<file path="src/rtl/c7bifu_pkg.sv">
// c7bifu_pkg: shared fetch constants, entry width and fetch FSM encoding
package c7bifu_pkg;
  localparam int FETCH_ALIGN = 3;
  localparam int ENTRY_W = 96;
  localparam logic [31:0] DEF_RESET_PC = 32'h1c000000;
  typedef enum logic {RUN = 1'b0, REQ = 1'b1} fetch_state_t;
endpackage

</file>
<file path="src/rtl/c7bifu_fetch_buf.sv">
// c7bifu_fetch_buf: in-order response FIFO of {addr, data} entries
module c7bifu_fetch_buf import c7bifu_pkg::*; #(
  parameter int DEPTH = 4,
  parameter int CNT_W = 3
) (
  input  logic               clk,
  input  logic               resetn,
  input  logic               clear,
  input  logic               push,
  input  logic               pop,
  input  logic [ENTRY_W-1:0] wdata,
  output logic [ENTRY_W-1:0] rdata,
  output logic [CNT_W-1:0]   cnt,
  output logic               empty
);
  localparam int IW = $clog2(DEPTH);
  logic [ENTRY_W-1:0] mem [DEPTH];
  logic [CNT_W-1:0] wr_ptr, rd_ptr;
  logic full;
  assign cnt = wr_ptr - rd_ptr;
  assign empty = cnt == '0;
  assign full = cnt == CNT_W'(DEPTH);
  assign rdata = mem[rd_ptr[IW-1:0]];
  // pointers carry one extra wrap bit so their difference is the occupancy
  always_ff @(posedge clk or negedge resetn)
    if (!resetn) begin
      wr_ptr <= '0;
      rd_ptr <= '0;
    end else if (clear) begin
      wr_ptr <= '0;
      rd_ptr <= '0;
    end else begin
      if (push && !full) wr_ptr <= wr_ptr + CNT_W'(1);
      if (pop && !empty) rd_ptr <= rd_ptr + CNT_W'(1);
    end
  // entry storage, written at the tail
  always_ff @(posedge clk)
    if (push && !full && !clear) mem[wr_ptr[IW-1:0]] <= wdata;
  a_no_overflow: assert property (@(posedge clk) disable iff (!resetn) !(push && full))
    else $error("fetch buffer overflow");
endmodule

</file>
<file path="src/rtl/c7bifu_fetch.sv">
// c7bifu_fetch: credit-limited sequential fetch front end feeding the IQ
module c7bifu_fetch import c7bifu_pkg::*; #(
  parameter logic [31:0] RESET_PC  = DEF_RESET_PC,
  parameter int          BUF_DEPTH = 4,
  parameter int          CNT_W     = 3
) (
  input  logic        clk,
  input  logic        resetn,
  input  logic        flush,
  input  logic [31:0] flush_addr,
  input  logic        iq_full,
  output logic        mem_req,
  output logic [31:0] mem_addr,
  input  logic        mem_ack,
  input  logic [63:0] mem_rdata,
  input  logic        mem_rvalid,
  output logic [31:0] data_addr,
  output logic [63:0] data,
  output logic        data_vld
);
  localparam logic [31:0] STEP = 32'd1 << FETCH_ALIGN;
  localparam logic [31:0] MASK = ~(STEP - 32'd1);
  fetch_state_t state, state_nxt;
  logic [31:0] pc, resp_addr;
  logic [CNT_W-1:0] outst, outst_nxt, drop_cnt, buf_cnt;
  logic [ENTRY_W-1:0] head;
  logic buf_empty, credit, issue, ack, push;
  assign mem_req = state == REQ;
  assign ack = mem_req && mem_ack;
  assign credit = {1'b0, outst} + {1'b0, buf_cnt} < (CNT_W+1)'(BUF_DEPTH);
  assign issue = state == RUN && state_nxt == REQ;
  assign outst_nxt = outst + CNT_W'(ack) - CNT_W'(mem_rvalid);
  assign push = mem_rvalid && !flush && drop_cnt == '0;
  assign data_vld = !buf_empty && !iq_full && !flush;
  assign data = data_vld ? head[63:0] : '0;
  assign data_addr = data_vld ? head[95:64] : '0;
  // issue from RUN when a buffer slot is guaranteed; hold REQ until acked
  always_comb
    state_nxt = state == RUN ? (!flush && credit ? REQ : RUN) : (mem_ack ? RUN : REQ);
  // fetch state register
  always_ff @(posedge clk or negedge resetn)
    if (!resetn) state <= RUN;
    else state <= state_nxt;
  // pc advances at issue so a flush during a pending request needs no fixup
  always_ff @(posedge clk or negedge resetn)
    if (!resetn) begin
      pc <= RESET_PC & MASK;
      resp_addr <= RESET_PC & MASK;
      outst <= '0;
      drop_cnt <= '0;
      mem_addr <= '0;
    end else begin
      outst <= outst_nxt;
      if (issue) mem_addr <= pc;
      if (flush) begin
        pc <= flush_addr & MASK;
        resp_addr <= flush_addr & MASK;
        drop_cnt <= outst_nxt + CNT_W'(mem_req && !mem_ack);
      end else begin
        if (issue) pc <= pc + STEP;
        if (push) resp_addr <= resp_addr + STEP;
        if (mem_rvalid && drop_cnt != '0) drop_cnt <= drop_cnt - CNT_W'(1);
      end
    end
  c7bifu_fetch_buf #(.DEPTH(BUF_DEPTH), .CNT_W(CNT_W)) u_buf (
    .clk(clk),
    .resetn(resetn),
    .clear(flush),
    .push(push),
    .pop(data_vld),
    .wdata({resp_addr, mem_rdata}),
    .rdata(head),
    .cnt(buf_cnt),
    .empty(buf_empty)
  );
endmodule

</file>
<file path="config.mk">
export PLATFORM = ihp-sg13g2
export DESIGN_NAME = c7bifu_fetch
export DESIGN_NICKNAME = d
export VERILOG_FILES = /design/src/rtl/c7bifu_pkg.sv /design/src/rtl/c7bifu_fetch_buf.sv /design/src/rtl/c7bifu_fetch.sv
export SDC_FILE = /design/constraint.sdc
export NUM_CORES = 1
export LEC_CHECK = 0
export ABC_AREA = 1
export BUFFER_PORTS_ARGS = -buffer_cell sg13g2_buf_4
export CORE_ASPECT_RATIO = 2
export CORE_MARGIN = 20
export CORE_UTILIZATION = 53
export DETAILED_ROUTE_END_ITERATION = 7
export GPL_ROUTABILITY_DRIVEN = 0
export MAX_ROUTING_LAYER = Metal4
export PLACE_DENSITY = 0.77
export SLEW_MARGIN = 20
export SYNTH_ARGS = -nofsm -noshare
export SYNTH_HDL_FRONTEND = slang
export SYNTH_SLANG_ARGS = --single-unit
</file>
<file path="constraint.sdc">
create_clock -name clk -period 1.65 [get_ports clk]
set_clock_uncertainty 0.05 [all_clocks]
set_input_delay 0.0825 -clock clk [delete_from_list [all_inputs] [get_ports clk]]
set_output_delay 0.0825 -clock clk [all_outputs]
set_load 0.02 [all_outputs]
</file>
==> impl_metrics.py, run 1 <==
metrics = {
    "run_status": {
        "status": "complete, but fails checks",
        "violations": "fanout limit, setup timing",
    },
    "die": {
        "die_w_microns": 238,
        "initial_utilization_pct": 53.9,
        "num_io_pins": 232,
        "dieArea_sq_um": 103000,
        "core_sq_um": 76800,
        "chipHeight_microns": 435,
        "num_rows": 103,
        "nWellTaps": 0,
    },
    "placement": {
        "dpl.hpwl_microns": 68300,
        "port_buffers": 222,
    },
    "cts": {
        "cts_root_buf": "buf_16",
        "cts_buffers": 76,
        "cts_buffer_depth": 3,
        "clock_latency_ns": 0.32,
        "clock-sinks": 472,
        "htree_levels": 4,
        "cts_tree": "built",
        "path_clk_slew_ns": 0.03,
    },
    "setup_path": {
        "critical_path.top_delay_family": "simple AND/OR/NAND/NOR gates",
        "r2r_slack_ns": -0.50,
        "worstRegToRegCells": 15,
        "worstPathCellList": "nand2_2 -> nor3_2 -> nand4_1 -> buf_4 -> nor3_2 -> nand4_1 -> buf_2 -> nor3_2 -> nand4_1 -> buf_2 -> nor3_2 -> nand3_1 -> nand2_1 -> nand3_1 -> nand2_1",
        "cp_num_buf_inv": 3,
        "slowest_stage": "nor3_2",
        "end_kind": "flip-flop",
        "cp_common_cell": "nor3_2",
        "worstPathArrival_ns": 2.30,
        "r2r-start": "resp_addr[4]",
        "criticalPathCategory": "reg -> reg",
        "reg2reg_to": "resp_addr[31]",
        "worst_ep_required_time_ns": 1.79,
        "slowest_delay_ns": 0.21,
        "start_kind": "flip-flop",
        "crit_fanout": 5,
        "cp-startpoint": "resp_addr[4]",
    },
    "final_layout": {
        "area_delta_synth_final_pct": 55.8,
        "drive_gt1_share_pct": 23.6,
        "layout_commonest_cell": "o21ai_1",
        "diodes": 0,
        "nets": 3896,
        "mostFrequentLayoutCells": "o21ai_1 (541), dfrbpq_1 (465), nand2_1 (386)",
    },
    "logic_synthesis": {
        "ys.flop_type": "dfrbpq_1",
        "synth.avg_cell_area_sq_um": 15.5,
        "syn_inst": 2679,
        "netlist.area_leader.share_pct": 55.8,
        "synth_area_leaders": "dfrbpq_1 (56%), o21ai_1 (12%), nand2_1 (8.8%)",
        "syn-cell-area_sq_um": 41400,
        "ys_seq_area_share_pct": 55.8,
        "ys_types": 29,
        "synth_seq_cells": 472,
        "synth_largest_area_cell": "dfrbpq_1",
        "yosysWarnings": 1,
    },
    "timing": {
        "rsz0062_at_grt": "yes",
        "hold_violations": 0,
        "worst_slack_ns": -0.505,
        "setup_tns_ns": -137.97,
        "finalCritPeriodShare_pct": 131,
        "drv_fanout": 1,
        "fmax_mhz": 464,
        "holdWs_ns": 0.103,
        "fin_crit_ns": 2.15,
        "final_max_slew_viol_count": 0,
        "max_slew_margin_pct": 88.8,
        "tightestPinTransition_ns": 0.281,
        "setup_violations": 547,
    },
    "power": {
        "powerDensity_nw_per_um2": 643,
        "p_leak_nw": 1580,
        "power.internal_mw": 31.1,
        "pwr-share-clk_pct": 26.2,
        "switching_power_mw": 10.4,
        "pwr-share-seq_pct": 48.1,
        "vdd_drop_max_mv": 14.5,
        "combPwrFrac_pct": 25.7,
        "switching_share_pct": 25.1,
        "power_mw": 41.5,
    },
    "grt": {
        "track_usage_pct": 18.7,
        "grt_pass1_wl_microns": 166000,
        "overflow": 0,
        "grt_start_max_net_pins": 17,
        "grt_pass1_vias": 22590,
        "antenna_found_initial": 0,
    },
    "routing": {
        "vias_per_cell": 6.73,
        "wl_per_cell_microns": 34.5,
        "wl_microns": 131000,
        "first_pass_iters": 5,
        "route.antenna.remaining_nets": 0,
        "num_vias": 25536,
        "drc": 0,
        "first_iter_violations": 2473,
    },
    "run": {
        "maxCapViolations": 0,
    },
    "worst_hold_path": {
        "holdCritPathClass": "in -> async",
    },
}
## what timing repair did
item | in CTS | in global routing
cloned | 0 | 0
hold endpoints to repair | 317 | 0
endpoints found under the setup margin | 457 | 552
pin swaps | 49 | 75
resized for setup | 628 | 376
setup buffers | 83 | 120
hold buffers | 96 | 0
## cell type report
type	instances	area (sq um)
Clock buffer	81	3670
Fill cell	2043	12300
Inverter	261	1460
Multi-Input combinational cell	1728	16000
Sequential cell	472	23100
Tie cell	378	2740
Timing Repair Buffer	877	17500
## layer usage
layer	GRT usage (%)	vias to the layer above	wire (microns)
Metal3	16.7	2182	44900
Metal2	38.9	12331	68700
Metal5	-	-	0
Metal4	0.957	0	17300
Metal1	-	11023	-
## flip-flops by register name, summed over array words and instances (netlist names)
register,count
pc,29
drop_cnt,3
mem_req,1
u_buf.rd_ptr,3
u_buf.wr_ptr,3
outst,3
u_buf.mem,372
mem_addr,29
resp_addr,29
## cell usage after synthesis (9+ instances only)
| cell type | count |
|---|---|
| o21ai_1 | 541 |
| nand2_1 | 501 |
| dfrbpq_1 | 472 |
| inv_1 | 254 |
| a21oi_1 | 234 |
| nand2b_1 | 193 |
| buf_1 | 146 |
| nand3_1 | 143 |
| buf_2 | 55 |
| nor2_1 | 31 |
| xnor2_1 | 22 |
| a22oi_1 | 19 |
| nand4_1 | 9 |
## logic make-up after synthesis
kind of cell	after synthesis	synth area share, %
flops	472	55.8
other cells	2	0.0350
xor+xnor	25	0.876
mux	3	0.131
buf+inv	477	7.93
compound gates	796	17.5
simple gates	904	17.7
## per-stage QoR
stage                     area (sq um)  setup slack [ns]  utilization (%)  std cells
after floorplan                  44200            -0.206                -       3055
after global placement           49300            -0.181             64.1       3468
after detailed placement         49300            -0.289             64.2       3470
after CTS                        60900            -0.271             79.3       3730
after global routing             64500            -0.554             84.0       3797
final                            64500            -0.505             84.0       3797
## power groups by stage
stage          Clock, mW  Combinational [mW]  Sequential [mW]
6_report            10.9                10.7             19.9
3_3_place_gp           0                6.59             19.7
2_1_floorplan          0                4.34             19.6
3_5_place_dp           0                6.82             19.8
5_1_grt             11.3                11.3             20.1
4_1_cts             10.7                8.55             19.7
## worst max path at each step
stage / end / slack [ns] / cells past startpoint
floorplan: pc[31] / -0.21 / 17
global placement: pc[28] / -0.18 / 17
detailed placement: pc[30] / -0.29 / 15
CTS: resp_addr[31] / -0.27 / 15
global route: pc[30] / -0.55 / 16
finish: resp_addr[31] / -0.50 / 15
(Power assumes the default switching activity.)
==> inputs of run 2 (changes only) <==
--- a/config.mk
+++ b/config.mk
@@ -12,7 +12,6 @@
 export CORE_UTILIZATION = 53
 export DETAILED_ROUTE_END_ITERATION = 7
 export GPL_ROUTABILITY_DRIVEN = 0
-export MAX_ROUTING_LAYER = Metal4
 export PLACE_DENSITY = 0.77
 export SLEW_MARGIN = 20
 export SYNTH_ARGS = -nofsm -noshare
==> impl_metrics.py, run 2 (synthesis results as in run 1) <==
metrics = {
    "final_layout": {
        "mostFrequentLayoutCells": "o21ai_1 (541), dfrbpq_1 (465), nand2_1 (384)",
        "largest_reg_flops": 372,
        "nets": 3897,
        "layout_commonest_cell": "o21ai_1",
        "drive_gt1_share_pct": 23.4,
        "area_delta_synth_final_pct": 55.5,
        "diodes": 0,
        "final_core_util_pct": 83.9,
    },
    "setup_path": {
        "cp_num_buf_inv": 3,
        "end_kind": "flip-flop",
        "cp_common_cell": "nor3_2",
        "r2r_slack_ns": -0.44,
        "worstPathCellList": "nand2_2 -> nor3_2 -> nand4_1 -> buf_4 -> nor3_2 -> nand4_1 -> buf_2 -> nor3_2 -> nand4_1 -> buf_2 -> nor3_2 -> nand2_1 -> nand2_1 -> nand3_1 -> a21oi_1",
        "worst_ep_required_time_ns": 1.79,
        "critical_path.top_delay_family": "simple AND/OR/NAND/NOR gates",
        "slowest_stage": "nor3_2",
        "worstRegToRegCells": 15,
        "r2r-start": "resp_addr[3]",
        "start_kind": "flip-flop",
        "reg2reg_to": "resp_addr[30]",
        "cp-startpoint": "resp_addr[3]",
        "slowest_delay_ns": 0.20,
        "criticalPathCategory": "reg -> reg",
        "worstPathArrival_ns": 2.23,
        "crit_fanout": 5,
        "crit_end": "resp_addr[30]",
        "crit_cells": 15,
    },
    "cts": {
        "path_clk_slew_ns": 0.03,
        "clock_latency_ns": 0.32,
        "cts_buffers": 76,
        "cts_root_buf": "buf_16",
        "htree_levels": 4,
        "cts_tree": "built",
        "cts_buffer_depth": 3,
        "clock-sinks": 472,
    },
    "routing": {
        "num_vias": 25317,
        "first_pass_iters": 5,
        "wl_microns": 130000,
        "vias_per_cell": 6.67,
        "route.antenna.remaining_nets": 0,
        "wl_per_cell_microns": 34.2,
        "drc": 0,
        "first_iter_violations": 2444,
    },
    "die": {
        "initial_utilization_pct": 53.9,
        "num_rows": 103,
        "die_w_microns": 238,
        "core_sq_um": 76800,
        "chipHeight_microns": 435,
        "nWellTaps": 0,
        "num_io_pins": 232,
        "dieArea_sq_um": 103000,
    },
    "timing": {
        "rsz0062_at_grt": "yes",
        "tightestPinTransition_ns": 0.269,
        "finalCritPeriodShare_pct": 127,
        "drv_fanout": 1,
        "max_slew_margin_pct": 89.3,
        "fin_crit_ns": 2.09,
        "setup_tns_ns": -142.70,
        "final_max_slew_viol_count": 0,
        "hold_violations": 0,
        "worst_slack_ns": -0.441,
        "setup_violations": 543,
        "fmax_mhz": 478,
    },
    "grt": {
        "grt_pass1_vias": 22444,
        "antenna_found_initial": 0,
        "grt_start_max_net_pins": 17,
        "overflow": 0,
        "track_usage_pct": 13.5,
        "grt_pass1_wl_microns": 165000,
    },
    "placement": {
        "dpl.hpwl_microns": 68300,
        "port_buffers": 222,
    },
    "power": {
        "power_mw": 41.5,
        "powerDensity_nw_per_um2": 644,
        "p_leak_nw": 1580,
        "vdd_drop_max_mv": 11.8,
    },
    "run_status": {
        "status": "complete, but fails checks",
        "violations": "fanout limit, setup timing",
    },
    "run": {
        "maxCapViolations": 0,
    },
    "worst_hold_path": {
        "holdCritPathClass": "in -> async",
    },
}
run 2: worst min-delay path by stage:
stage	depth (start not counted)	from	slack, ns	endpoint
3_3_place_gp	2	flush	0.20	u_buf.rd_ptr[1]
4_1_cts	2	resetn	0.05	pc[12]
2_1_floorplan	0	resetn	0.13	drop_cnt[0]
5_1_grt	2	resetn	0.07	mem_addr[18]
3_5_place_dp	2	flush	0.21	u_buf.rd_ptr[1]
6_report	2	resetn	0.09	mem_addr[18]
run 2: final cells by class:
| cell class | count | area (sq um) |
|---|---|---|
| Clock buffer | 81 | 3670 |
| Fill cell | 2066 | 12400 |
| Inverter | 261 | 1460 |
| Multi-Input combinational cell | 1728 | 16000 |
| Sequential cell | 472 | 23100 |
| Tie cell | 378 | 2740 |
| Timing Repair Buffer | 878 | 17400 |
run 2: per-layer routing:
metal   vias to the layer above  track usage (%)  wire length, microns
Metal1                    11022                -                     -
Metal2                    12251             38.9                 69600
Metal3                     2036             16.8                 44300
Metal4                        8            0.844                 15900
Metal5                        -                0                    71
run 2: power by group:
part           switching [mW]  total (mW)  internal, mW
Combinational            5.56        10.7          5.11
Clock                    3.73        10.9          7.13
Sequential               1.12        19.9          18.8
run 2: timing repair:
| action | 4_1_cts | 5_1_grt |
|---|---|---|
| pin swaps | 49 | 70 |
| setup buffers | 83 | 112 |
| resized for setup | 628 | 354 |
| endpoints found under the setup margin | 457 | 552 |
| hold endpoints to repair | 317 | 0 |
| hold buffers | 96 | 0 |
run 2: stage by stage:
stage / worst slack [ns] / instances / instance area [sq um] / hold WS [ns]
floorplan: -0.206 / 3055 / 44200 / 0.130
global placement: -0.181 / 3468 / 49300 / 0.204
detailed placement: -0.289 / 3470 / 49300 / 0.208
CTS: -0.271 / 3730 / 60900 / 0.0538
global route: -0.614 / 3798 / 64400 / 0.0651
finish: -0.441 / 3798 / 64400 / 0.0907
run 2: worst reg2reg max path, stage delays in order (launching register included):
cell,delay [ns]
dfrbpq_2,0.19
nand2_2,0.07
nor3_2,0.09
nand4_1,0.13
buf_4,0.12
nor3_2,0.12
nand4_1,0.14
buf_2,0.12
nor3_2,0.11
nand4_1,0.12
buf_2,0.13
nor3_2,0.20
nand2_1,0.15
nand2_1,0.06
nand3_1,0.08
a21oi_1,0.08
